[config.mk]
export PLATFORM = ihp-sg13g2
export DESIGN_NAME = grant_ack_gen
export DESIGN_NICKNAME = d
export VERILOG_FILES = /design/src/rtl/grant_ack_gen.sv
export SDC_FILE = /design/constraint.sdc
export NUM_CORES = 1
export LEC_CHECK = 0
export BUFFER_PORTS_ARGS = -buffer_cell sg13g2_buf_2
export CAP_MARGIN = 25
export CORE_MARGIN = 22
export CORE_UTILIZATION = 48
export CTS_BUF_LIST = sg13g2_buf_8
export DETAILED_ROUTE_END_ITERATION = 12
export PLACE_DENSITY_LB_ADDON = 0.2
export SETUP_SLACK_MARGIN = 0.3
export SLEW_MARGIN = 10
export SYNTH_ARGS = -nofsm -noshare
export SYNTH_HDL_FRONTEND = slang
export SYNTH_SLANG_ARGS = --single-unit
[constraint.sdc]
create_clock -name clk -period 2.1 [get_ports clk]
set_clock_uncertainty 0.05 [all_clocks]
set_input_delay 0.315 -clock clk [delete_from_list [all_inputs] [get_ports clk]]
set_output_delay 0.315 -clock clk [all_outputs]
set_load 0.005 [all_outputs]
[src/rtl/grant_ack_gen.sv]
// grant_ack_gen: captures d_sink of Grant/GrantData on D and returns it in order as a GrantAck on E
`ifndef WSINK
`define WSINK 4
`endif
module grant_ack_gen #(
  parameter int SINK_W = `WSINK,
  parameter int DEPTH  = 4,
  parameter int BEATS  = 4
) (
  input  logic                       clk,
  input  logic                       rst,
  input  logic                       d_valid,
  input  logic [2:0]                 d_opcode,
  input  logic [SINK_W-1:0]          d_sink,
  input  logic                       d_ready_in,
  output logic                       d_ready,
  output logic                       e_valid,
  output logic [SINK_W-1:0]          e_sink,
  input  logic                       e_ready,
  output logic [$clog2(DEPTH):0]     pending_cnt,
  output logic                       dup_err
);
  localparam int AW = $clog2(DEPTH);
  localparam int BW = BEATS > 1 ? $clog2(BEATS) : 1;
  logic [SINK_W-1:0] r_mem [DEPTH];
  logic [AW-1:0]     r_wr, r_rd;
  logic [AW:0]       r_cnt;
  logic [BW-1:0]     r_beat;
  logic              r_dup;
  logic              w_last, w_full, w_empty, w_enq_beat, w_fire, w_enq, w_deq, w_dup;
  assign w_last     = (BEATS == 1) || (r_beat == BW'(BEATS - 1));
  assign w_full     = r_cnt == (AW+1)'(DEPTH);
  assign w_empty    = r_cnt == '0;
  assign w_enq_beat = d_valid & ((d_opcode == 3'd4) | ((d_opcode == 3'd5) & w_last));
  // Full stalls only enqueuing beats; e_ready deliberately plays no part here
  assign d_ready    = d_ready_in & ~(w_enq_beat & w_full);
  assign w_fire     = d_valid & d_ready;
  assign w_enq      = w_fire & w_enq_beat;
  assign e_valid    = ~w_empty;
  assign e_sink     = r_mem[r_rd];
  assign w_deq      = e_valid & e_ready;
  assign pending_cnt = r_cnt;
  assign dup_err    = r_dup;
  // An entry is live if its distance from rd_ptr is below count, minus the one leaving now
  always_comb begin
    w_dup = 1'b0;
    for (int i = 0; i < DEPTH; i++)
      if (({1'b0, AW'(AW'(i) - r_rd)} < r_cnt) && !(w_deq && (AW'(i) == r_rd)) && (r_mem[i] == d_sink))
        w_dup = 1'b1;
  end
  always_ff @(posedge clk) begin
    if (rst) begin
      r_wr   <= '0;
      r_rd   <= '0;
      r_cnt  <= '0;
      r_beat <= '0;
      r_dup  <= 1'b0;
      for (int i = 0; i < DEPTH; i++) r_mem[i] <= '0;
    end else begin
      if (w_fire && d_opcode == 3'd5) r_beat <= w_last ? '0 : r_beat + BW'(1);
      if (w_enq) begin
        r_mem[r_wr] <= d_sink;
        r_wr        <= r_wr + AW'(1);
      end
      if (w_deq) r_rd <= r_rd + AW'(1);
      r_cnt <= r_cnt + (AW+1)'(w_enq) - (AW+1)'(w_deq);
      r_dup <= w_enq & w_dup;
    end
  end
endmodule
Word level (Yosys, flattened, before mapping)
Memories as Yosys holds them, arrays and structs flattened. A register that Yosys moved wholly into a read port is not among the register bits.
Cells that the tools add are included.
{"block": "word_totals", "reg_bits": 10, "ramBits": 16, "inputBits": 12, "output_inout_bits": 10, "word_cells": 76, "mem_count": 1}
{"block": "classes", "n_addsub": 9, "n_lt_le_gt_ge": 4, "n_eq_ne": 11, "n_mux": 15, "bitwise": 11, "reduce_logical": 20}
{"memory": "r_mem", "words": 4, "width": 4, "rd": 5, "rd_ports_with_merged_regs": 1, "write_ports": 4, "line": "25", "source": "logic [SINK_W-1:0] r_mem [DEPTH];"}
{"operator": "$eq A4 B4 Y1", "n": 4}
{"operator": "$logic_and A1 B1 Y1", "n": 13}
{"operator": "$lt A2 B3 Y1", "n": 4}
{"operator": "$mux W1", "n": 10}
{"operator": "$eq A3 B3 Y1 const B", "n": 3}
{"operator": "$and A1 B1 Y1", "n": 8}
{"operator": "$mux W2", "n": 4}
{"operator": "$add A2 B1 Y2 const B", "n": 3}
{"operator": "$eq A2 B2 Y1 const A", "n": 2}
{"operator": "$logic_not A1 Y1", "n": 4}
{"operator": "$mux W4", "n": 1}
{"operator": "$reduce_or A4 Y1", "n": 1}
{"operator": "$sub A1 B2 Y2 const A", "n": 2}
{"operator": "$sub A2 B2 Y2 const A", "n": 2}
{"operator": "$add A3 B1 Y3", "n": 1}
{"operator": "$logic_not A3 Y1", "n": 1}
{"operator": "$sub A3 B1 Y3", "n": 1}
{"operator": "$eq A1 B2 Y1 const A", "n": 1}
{"operator": "$eq A2 B2 Y1 const B", "n": 1}
{"operator": "$logic_not A2 Y1", "n": 1}
{"operator": "$not A1 Y1", "n": 2}
{"operator": "$or A1 B1 Y1", "n": 1}

Depth between registers and ports, before layout
Gate-level depths: netlist of run 1.
{"block": "depth", "ltp_word": 14, "ltp_mapped": 6, "mapped_depth_nobuf": 5}

Worst setup path before layout of run 1
Ideal clock, no wire load.
{"block": "synth_path", "path_type": "input -> register", "start": "input d_opcode[1]", "end": "memory r_mem[2][3] (netlist name)", "setup_time_ns": 0.125, "t_arrival_ns": 1.118, "t_required_ns": 1.925, "setup_slack_ns": 0.808, "cell_stages": 5, "n_path_buf": 0, "path_cell_list": "nand3b_1 -> a21oi_2 -> nand4_1 -> mux2_1 -> nor2b_1"}
{"item": "start, declared", "line": "13", "source": "input logic [2:0] d_opcode,"}
{"item": "end, declared", "line": "25"}

==> results.tsv, run 1 <==
stage	metric	value	unit
run_status	outcome	completed	
placement	place.port_buffers	21	
grt	gr-usage-all-layers	4.95	%
floorplanning	start_util	49.7	%
min_path	hold_path.class	flop to flop	
power_and_ir_drop	power.net_switching	0.163	mW
placement	place_hpwl	4190	um
synth	ys_seq_elements	28	
route	post_detailed_route_drc_marker_count	0	
timing	grt_setup_unrepaired	no	
floorplanning	die-height	126	um
setup_path	worstSetupStartpointType	input pin	
synth	synth_sequential_area_ratio	42.9	%
route	detail-route-antenna-nets	0	
floorplanning	taps	0	
placement	place.gp.congestion	0.502	
power_and_ir_drop	comb_power_share	5.1	%
timing	finalWorstSetupSlack	0.704	ns
grt	grt_pass1_vias	1385	
final_layout	nFillCells	373	
run	max_cap_check_violation_count	0	
timing	max_freq	716	MHz
placement	postPlaceCellArea	3490	um2
floorplanning	row_count	21	
power_and_ir_drop	pwr-share-clk	27.9	%
floorplanning	fp.dieArea	15800	um2
final_layout	areaGrowthSynthToFinish	12.8	%
grt	initial_antenna_violation_count	0	
synth	synth_top_flop_cell	sg13g2_dfrbpq_1	
grt	grt_pass1_wl	8560	um
final_layout	layout.nets	249	
floorplanning	boundaryPins	22	
setup_path	signal_arrival_time_at_the_worst_endpoint	1.37	ns
final_layout	layout-drive-gt1-share	12.3	%
floorplanning	fp.coreArea	6440	um2
route	dr.pass1.iters	4	
synth	yosys_warnings	1	
route	routed_wire_length_per_instance	22.7	um
clock_network	cts_resized	0	
timing	finalCritPeriodShare	66.5	%
power_and_ir_drop	p_seq_share	67.0	%
clock_network	post-cts-setup-buffer-count	0	
timing	timing.hold.ws	0.282	ns
timing	report.final.setup_viol	0	
clock_network	cts.sinks	28	
synth	netlist_instances	186	
floorplanning	dieWidth	126	um
grt	largest_net_degree_at_the_start_of_global_routing	9	
timing	drv_fanout	0	
power_and_ir_drop	power.share.switching	15.0	%
grt	remaining_global_route_overflow	0	
route	route.final.wire_length	5340	um
setup_path	required_time_of_the_critical_path	2.07	ns
clock_network	cts.htree.levels	2	
setup_path	worstSetupPathType	input pin to flop	
route	dr.first_iter.drc_count	65	
synth	post_synth.cell_area_avg	17.2	um2
power_and_ir_drop	leakagePower	189	nW
final_layout	antenna-diode-count	0	
timing	final_period_minus_worst_setup_slack	1.40	ns
clock_network	clk_pin_slew	0.03	ns
clock_network	tritoncts.num_buffers	5	
timing	total_count_of_hold_check_failures_in_the_final_report	0	
timing	setup-tns-final	0	ns
timing	final-max-slew-violation-count	0	
clock_network	tritoncts	built	
timing	worst-slew-pin-transition	0.418	ns
setup_path	cp_max_fo	5	
final_layout	most-common-layout-cells	28 x sg13g2_dfrbpq_1, 28 x sg13g2_tiehi, 21 x sg13g2_buf_2	
setup_path	crit_path_end_kind	flop	
route	vias_per_cell	5.76	
timing	worst_slew_margin_rel	83.3	%
clock_network	cts_buffer_depth	2	
power_and_ir_drop	internal_power	0.924	mW
clock_network	clock-root-buffer	sg13g2_buf_8	
synth	synth.lib_cells_used.distinct	29	
clock_network	insertion_delay	0.14	ns
power_and_ir_drop	power.density_cell_area	301	nW/um2
final_layout	layout.cell_area.non_filler	3610	um2
final_layout	finalCoreUtilization	56.0	%
placement	pre_cts_setup_slack	0.551	ns
synth	syn_area	3200	um2
power_and_ir_drop	vdd_ir_drop_max	4.42	mV
route	vias	1353	
clock_network	cts-hold-fix-buffers	0	
## critical path, stage by stage
cell and delay (ns):
sg13g2_buf_2 0.06, sg13g2_nand3b_1 0.18, sg13g2_a21oi_2 0.15, sg13g2_nand4_1 0.35, sg13g2_mux2_1 0.21, sg13g2_nor2b_1 0.10
## layer usage
metal | wire length [um] | vias up | track usage [%]
Metal1 | - | 734 | -
Metal2 | 2860 | 599 | 12.6
Metal3 | 2420 | 20 | 7.75
Metal4 | 67 | 0 | 0
Metal5 | 0 | - | 0
## kinds of logic (layout without fill, tap and decap cells)
| family | Yosys count | count (layout) | share of synthesized area (%) |
|---|---|---|---|
| compound gates | 29 | 29 | 9.24 |
| xor+xnor | 22 | 22 | 9.98 |
| flops | 28 | 28 | 42.9 |
| simple gates | 71 | 71 | 20.1 |
| buf+inv | 19 | 41 | 5.96 |
| mux | 16 | 16 | 11.6 |
| other cells | 1 | 28 | 0.227 |
## flip-flops by register name, indices dropped and copies added, names as in the netlist, named ones only
signal,cells
pending_cnt,3
dup_err,1
r_beat,2
r_wr,2
r_rd,2
r_mem,16
## Yosys cell counts, types with 3 or more instances
master	instances	area, um2
sg13g2_a21oi_1	15	136
sg13g2_and2_1	3	27.2
sg13g2_buf_1	6	43.5
sg13g2_buf_8	4	94.3
sg13g2_dfrbpq_1	28	1370
sg13g2_inv_1	8	43.5
sg13g2_mux2_1	12	218
sg13g2_mux4_1	4	152
sg13g2_nand2_1	10	72.6
sg13g2_nand2b_1	6	54.4
sg13g2_nand3_1	5	45.4
sg13g2_nand4_1	5	54.4
sg13g2_nor2_1	11	79.8
sg13g2_nor2b_1	16	145
sg13g2_nor3_1	5	45.4
sg13g2_o21ai_1	6	54.4
sg13g2_or2_1	4	36.3
sg13g2_xnor2_1	15	218
sg13g2_xor2_1	7	102
## power by group through the flow
stage	Clock (mW)	Combinational [mW]	Sequential [mW]
after floorplan	0	0.0454	0.734
after global routing	0.322	0.0626	0.728
after CTS	0.308	0.0551	0.728
after detailed placement	0	0.0550	0.735
after global placement	0	0.0551	0.735
final	0.303	0.0559	0.728
## stage by stage
stage               cells  total power [mW]
global placement      230             0.790
detailed placement    230             0.790
CTS                   235              1.09
finish                235              1.09
floorplan             213             0.779
global route          235              1.11
## area by class of cell
| type | instances | area, um2 | area share [%] |
|---|---|---|---|
| tie | 28 | 203 | 5.63 |
| clock buffer | 5 | 118 | 3.27 |
| timing repair buffer | 28 | 241 | 6.69 |
| multi-input combinational | 138 | 1630 | 45.2 |
| sequential | 28 | 1370 | 38.0 |
| inverter | 8 | 43.5 | 1.21 |
## worst paths after layout
| path | depth (start not counted) | slack [ns] | endpoint | from |
|---|---|---|---|---|
| setup reg to reg | 5 | 0.74 | r_mem[2][1]$_SDFFCE_PN0P_ | pending_cnt[0]$_SDFF_PP0_ |
| hold reg to reg | 2 | 0.28 | r_mem[0][2]$_SDFFCE_PN0P_ | r_mem[0][2]$_SDFFCE_PN0P_ |
| setup / recovery | 6 | 0.70 | r_mem[2][1]$_SDFFCE_PN0P_ | d_opcode[1] |
| hold / removal | 2 | 0.28 | r_mem[0][2]$_SDFFCE_PN0P_ | r_mem[0][2]$_SDFFCE_PN0P_ |
No activity file was read; power rests on OpenSTA's default activity.
==> inputs of run 2 (changes only) <==
==> constraint.sdc (replaced) <==
create_clock -name clk -period 1.4 [get_ports clk]
set_clock_uncertainty 0.05 [all_clocks]
set_input_delay 0.21 -clock clk [delete_from_list [all_inputs] [get_ports clk]]
set_output_delay 0.21 -clock clk [all_outputs]
set_load 0.005 [all_outputs]
==> results.tsv, run 2 (synthesized netlist as in run 1, its figures left out) <==
stage	metric	value	unit
run_status	outcome	completed	
final_layout	number_of_standard_cells_in_the_final_layout_excluding_fillers	252	
timing	total_count_of_hold_check_failures_in_the_final_report	0	
final_layout	layout.nets	266	
placement	pre_cts_setup_slack	0.101	ns
floorplanning	fp.dieArea	15800	um2
clock_network	tritoncts	built	
timing	max_freq	890	MHz
floorplanning	dieWidth	126	um
setup_path	crit_chain	buf_8 -> nand3b_1 -> a21o_1 -> buf_2 -> nor4_2 -> buf_4 -> nand2b_1 -> a21oi_2	
floorplanning	taps	0	
grt	remaining_global_route_overflow	0	
final_layout	sequential_cell_area	1380	um2
final_layout	areaGrowthSynthToFinish	19.1	%
grt	initial_antenna_violation_count	0	
clock_network	tritoncts.num_buffers	5	
final_layout	finalCoreUtilization	59.1	%
placement	place.port_buffers	21	
floorplanning	row_count	21	
clock_network	cts.sinks	28	
final_layout	layout.cell_area.non_filler	3810	um2
clock_network	clk_pin_slew	0.03	ns
setup_path	worstSetupPathType	input pin to flop	
timing	final-max-slew-violation-count	0	
timing	setup-tns-final	0	ns
placement	postPlaceCellArea	3530	um2
final_layout	antenna-diode-count	0	
final_layout	nFillCells	351	
clock_network	cts.htree.levels	2	
final_layout	max_flop_register	r_mem	
setup_path	crit_path_top_delay_cell	sg13g2_buf_4	
run	max_cap_check_violation_count	0	
final_layout	flip_flop_count_of_the_largest_register_all_copies_and_words_added	16	
grt	grt_pass1_vias	1425	
final_layout	layout-drive-gt1-share	17.5	%
route	vias_per_cell	5.46	
power_and_ir_drop	power.density_cell_area	431	nW/um2
placement	place_hpwl	4080	um
grt	grt_pass1_wl	8650	um
route	route.final.wire_length	5480	um
final_layout	layout.cells.most_common	sg13g2_tiehi	
setup_path	required_time_of_the_critical_path	1.37	ns
clock_network	cts-hold-fix-buffers	0	
floorplanning	die-height	126	um
timing	worst_slew_margin_rel	89.7	%
setup_path	worstSetupStartpointType	input pin	
route	post_detailed_route_drc_marker_count	0	
route	metal2_length	3000	um
route	dr.first_iter.drc_count	51	
timing	drv_fanout	0	
route	dr.pass1.iters	4	
min_path	hold_path.class	input pin to flop	
timing	grt_setup_unrepaired	yes	
setup_path	crit_path_end_kind	flop	
route	detail-route-antenna-nets	0	
route	routed_length_on_metal3	2430	um
floorplanning	fp.coreArea	6440	um2
setup_path	cp_max_fo	8	
setup_path	signal_arrival_time_at_the_worst_endpoint	1.10	ns
final_layout	area_occupied_by_multi_input_gates	1660	um2
clock_network	cts_buffer_depth	2	
placement	dpl.cell_count	235	
timing	worst-slew-pin-transition	0.258	ns
clock_network	insertion_delay	0.14	ns
timing	timing.hold.ws	0.172	ns
power_and_ir_drop	vdd_ir_drop_max	4.40	mV
timing	report.final.setup_viol	0	
power_and_ir_drop	design_power_total	1.64	mW
route	metal4_routed_wirelength	52	um
timing	final_period_minus_worst_setup_slack	1.12	ns
floorplanning	start_util	49.7	%
floorplanning	boundaryPins	22	
placement	place.gp.congestion	0.503	
route	vias	1377	
setup_path	delay_of_the_slowest_cell_on_the_worst_path	0.16	ns
clock_network	clock-root-buffer	sg13g2_buf_8	
grt	gr-usage-all-layers	4.88	%
timing	finalCritPeriodShare	80.3	%
grt	largest_net_degree_at_the_start_of_global_routing	9	
route	routed_wire_length_per_instance	21.8	um
timing	finalWorstSetupSlack	0.276	ns
final_layout	most-common-layout-cells	28 x sg13g2_tiehi, 25 x sg13g2_dfrbpq_1, 23 x sg13g2_buf_2	
power_and_ir_drop	leakagePower	182	nW
run 2: cell count changes in the layout (fill, tap and decap cells not counted), sizes merged:
cell / previous run / this run
buf: 33 / 50
run 2: critical path, delay by kind of cell:
| family | cells | cell delay [ns] |
|---|---|---|
| compound gates | 2 | 0.21 |
| simple gates | 3 | 0.38 |
| buf+inv | 3 | 0.31 |
run 2: repair_timing:
action / CTS / global route
cloned: 0 / 0
endpoints found under the setup margin: 26 / 22
setup buffers: 7 / 5
pin swaps: 4 / 6
gates resized for setup: 8 / 7
run 2: cell type report:
type	count	area share, %
Multi-Input combinational cell	138	43.5
Sequential cell	28	36.2
Timing Repair Buffer	45	10.7
Tie cell	28	5.34
Clock buffer	5	3.10
Inverter	8	1.14
run 2: routing by layer:
layer	vias to the layer above	track usage [%]	part of all wire (%)
Metal1	770	-	-
Metal2	592	11.9	55
Metal3	15	8.04	44
Metal4	0	0	0.95
Metal5	-	0	0
run 2: power by group:
group / total [mW] / switching [mW] / internal [mW]
logic: 0.0948 / 0.0536 / 0.0411
clock network: 0.455 / 0.191 / 0.264
registers: 1.09 / 0.00329 / 1.09
run 2: worst paths after layout:
kind                              from                   endpoint  slack (ns)  cells after the start
min reg2reg  r_mem[0][2]$_SDFFCE_PN0P_  r_mem[0][2]$_SDFFCE_PN0P_        0.28                      2
max                        d_opcode[1]  r_mem[0][0]$_SDFFCE_PN0P_        0.28                      8
min                                rst  r_mem[1][3]$_SDFFCE_PN0P_        0.17                      2
max reg2reg  pending_cnt[0]$_SDFF_PP0_  pending_cnt[2]$_SDFF_PP0_        0.29                      5
==> inputs of run 3 (changes only) <==
==> constraint.sdc (replaced) <==
create_clock -name clk -period 1.1 [get_ports clk]
set_clock_uncertainty 0.05 [all_clocks]
set_input_delay 0.165 -clock clk [delete_from_list [all_inputs] [get_ports clk]]
set_output_delay 0.165 -clock clk [all_outputs]
set_load 0.005 [all_outputs]
==> results.tsv, run 3 (synthesized netlist as in run 1, its figures left out) <==
stage	metric	value	unit
final_layout	layout-drive-gt1-share	23.0	%
setup_path	signal_arrival_time_at_the_worst_endpoint	1.05	ns
clock_network	cts.sinks	28	
timing	drv_fanout	0	
floorplanning	fp.dieArea	15800	um2
clock_network	cts_buffer_depth	2	
timing	report.final.setup_viol	0	
setup_path	worstSetupPathType	flop to flop	
setup_path	reg2regPathDepth	5	
timing	finalCritPeriodShare	98.3	%
grt	initial_antenna_violation_count	0	
setup_path	rr_endpoint	r_mem[1][0]$_SDFFCE_PN0P_	
power_and_ir_drop	power.density_cell_area	527	nW/um2
setup_path	worst_setup_sp	r_beat[0]$_SDFFE_PP0P_	
floorplanning	row_count	21	
grt	grt_pass1_wl	8990	um
clock_network	clk_pin_slew	0.03	ns
min_path	worstHoldEndpoint	r_mem[1][3]$_SDFFCE_PN0P_	
floorplanning	start_util	49.7	%
clock_network	clock-root-buffer	sg13g2_buf_8	
run	max_cap_check_violation_count	0	
clock_network	tritoncts.num_buffers	5	
timing	max_freq	925	MHz
grt	gr-usage-all-layers	5.05	%
clock_network	insertion_delay	0.14	ns
floorplanning	die-height	126	um
floorplanning	dieWidth	126	um
setup_path	worstSetupStartpointType	flop	
route	dr.first_iter.drc_count	51	
placement	place.port_buffers	21	
setup_path	required_time_of_the_critical_path	1.07	ns
power_and_ir_drop	vdd_ir_drop_max	5.09	mV
floorplanning	boundaryPins	22	
final_layout	antenna-diode-count	0	
clock_network	cts.htree.levels	2	
clock_network	cts-hold-fix-buffers	0	
route	vias	1461	
power_and_ir_drop	leakagePower	173	nW
final_layout	flip_flop_count_of_the_largest_register_all_copies_and_words_added	16	
final_layout	finalCoreUtilization	62.2	%
timing	worst_slew_margin_rel	93.3	%
run_status	outcome	completed	
final_layout	most-common-layout-cells	29 x sg13g2_buf_2, 28 x sg13g2_tiehi, 25 x sg13g2_buf_1	
timing	grt_setup_unrepaired	yes	
grt	largest_net_degree_at_the_start_of_global_routing	9	
final_layout	layout.nets	280	
min_path	hold_path.class	input pin to flop	
min_path	hold_start	rst	
setup_path	crit_path_end_kind	flop	
clock_network	tritoncts	built	
placement	place_hpwl	4180	um
final_layout	max_flop_register	r_mem	
route	detail-route-antenna-nets	0	
final_layout	layout.cells.most_common	sg13g2_buf_2	
timing	final_period_minus_worst_setup_slack	1.08	ns
route	dr.pass1.iters	4	
route	post_detailed_route_drc_marker_count	0	
floorplanning	fp.coreArea	6440	um2
route	routed_wire_length_per_instance	21.3	um
final_layout	sequential_cell_area	1380	um2
setup_path	cp_max_fo	5	
placement	place.gp.congestion	0.513	
final_layout	area_occupied_by_multi_input_gates	1710	um2
setup_path	rr_startpoint	r_beat[0]$_SDFFE_PP0P_	
route	vias_per_cell	5.43	
final_layout	nFillCells	339	
route	route.final.wire_length	5720	um
grt	remaining_global_route_overflow	0	
min_path	hold-path-cell-count	2	
floorplanning	taps	0	
setup_path	ff2ff_setup_slack	0.02	ns
grt	grt_pass1_vias	1534	
timing	total_count_of_hold_check_failures_in_the_final_report	0	
power_and_ir_drop	design_power_total	2.11	mW
timing	worst-slew-pin-transition	0.168	ns
final_layout	areaGrowthSynthToFinish	25.3	%
timing	final-max-slew-violation-count	0	
run 3: changes by cell type in the layout (fill, tap and decap cells not counted), moves of 2 or more:
cell            change
sg13g2_buf_1        +6
sg13g2_buf_2        +6
sg13g2_buf_4        +2
sg13g2_inv_1        +2
sg13g2_nand2_1      -4
sg13g2_nand2_2      +4
sg13g2_nor3_1       -2
sg13g2_nor3_2       +2
sg13g2_nor4_1       -2
sg13g2_nor4_2       +2
run 3: worst max-delay path, cell delays in order, from the launching register on:
cell	delay [ns]
sg13g2_dfrbpq_1	0.18
sg13g2_and2_1	0.10
sg13g2_o21ai_1	0.08
sg13g2_or4_1	0.29
sg13g2_mux2_1	0.17
sg13g2_nor2b_1	0.09
run 3: layout make-up:
type | count | area share (%)
Clock buffer | 5 | 2.94
Sequential cell | 28 | 34.4
Inverter | 8 | 1.13
Timing Repair Buffer | 59 | 13.4
Multi-Input combinational cell | 138 | 42.7
Tie cell | 28 | 5.07
Clock inverter | 3 | 0.407
run 3: power breakdown:
| part | switching (mW) | total, mW | internal, mW |
|---|---|---|---|
| sequential | 0.00424 | 1.39 | 1.39 |
| combinational | 0.0738 | 0.130 | 0.0562 |
| clock | 0.249 | 0.593 | 0.345 |
run 3: per-stage QoR:
step | cells | hold WS (ns) | setup TNS (ns) | instance area, um2 | worst slack, ns
2_1_floorplan | 213 | 0.249 | -0.243 | 3410 | -0.0206
3_3_place_gp | 250 | 0.260 | -1.07 | 3680 | -0.0731
3_5_place_dp | 250 | 0.265 | -1.27 | 3680 | -0.0852
4_1_cts | 263 | 0.152 | 0 | 3880 | 0.0171
5_1_grt | 269 | 0.158 | -0.382 | 4010 | -0.0455
6_report | 269 | 0.153 | 0 | 4010 | 0.0186
run 3: timing repair:
item	CTS	global route
pin swaps	11	20
resized for setup	9	17
endpoints found under the setup margin	35	34
setup buffers	5	6
run 3: worst max path at each step:
stage	cells after the start	slack, ns	to
finish	5	0.02	r_mem[1][0]$_SDFFCE_PN0P_
global route	7	-0.05	r_mem[0][0]$_SDFFCE_PN0P_
CTS	5	0.02	r_mem[1][1]$_SDFFCE_PN0P_
detailed placement	6	-0.09	r_mem[1][1]$_SDFFCE_PN0P_
floorplan	6	-0.02	r_mem[1][3]$_SDFFCE_PN0P_
global placement	6	-0.07	r_mem[1][0]$_SDFFCE_PN0P_
run 3: layer usage:
metal / part of all wire (%) / track usage (%) / up-vias / wire, um
Metal1: - / - / 800 / -
Metal4: 1.9 / 0 / 0 / 106
Metal3: 43 / 8.11 / 24 / 2450
Metal2: 55 / 12.6 / 637 / 3160
Metal5: 0 / 0 / - / 0
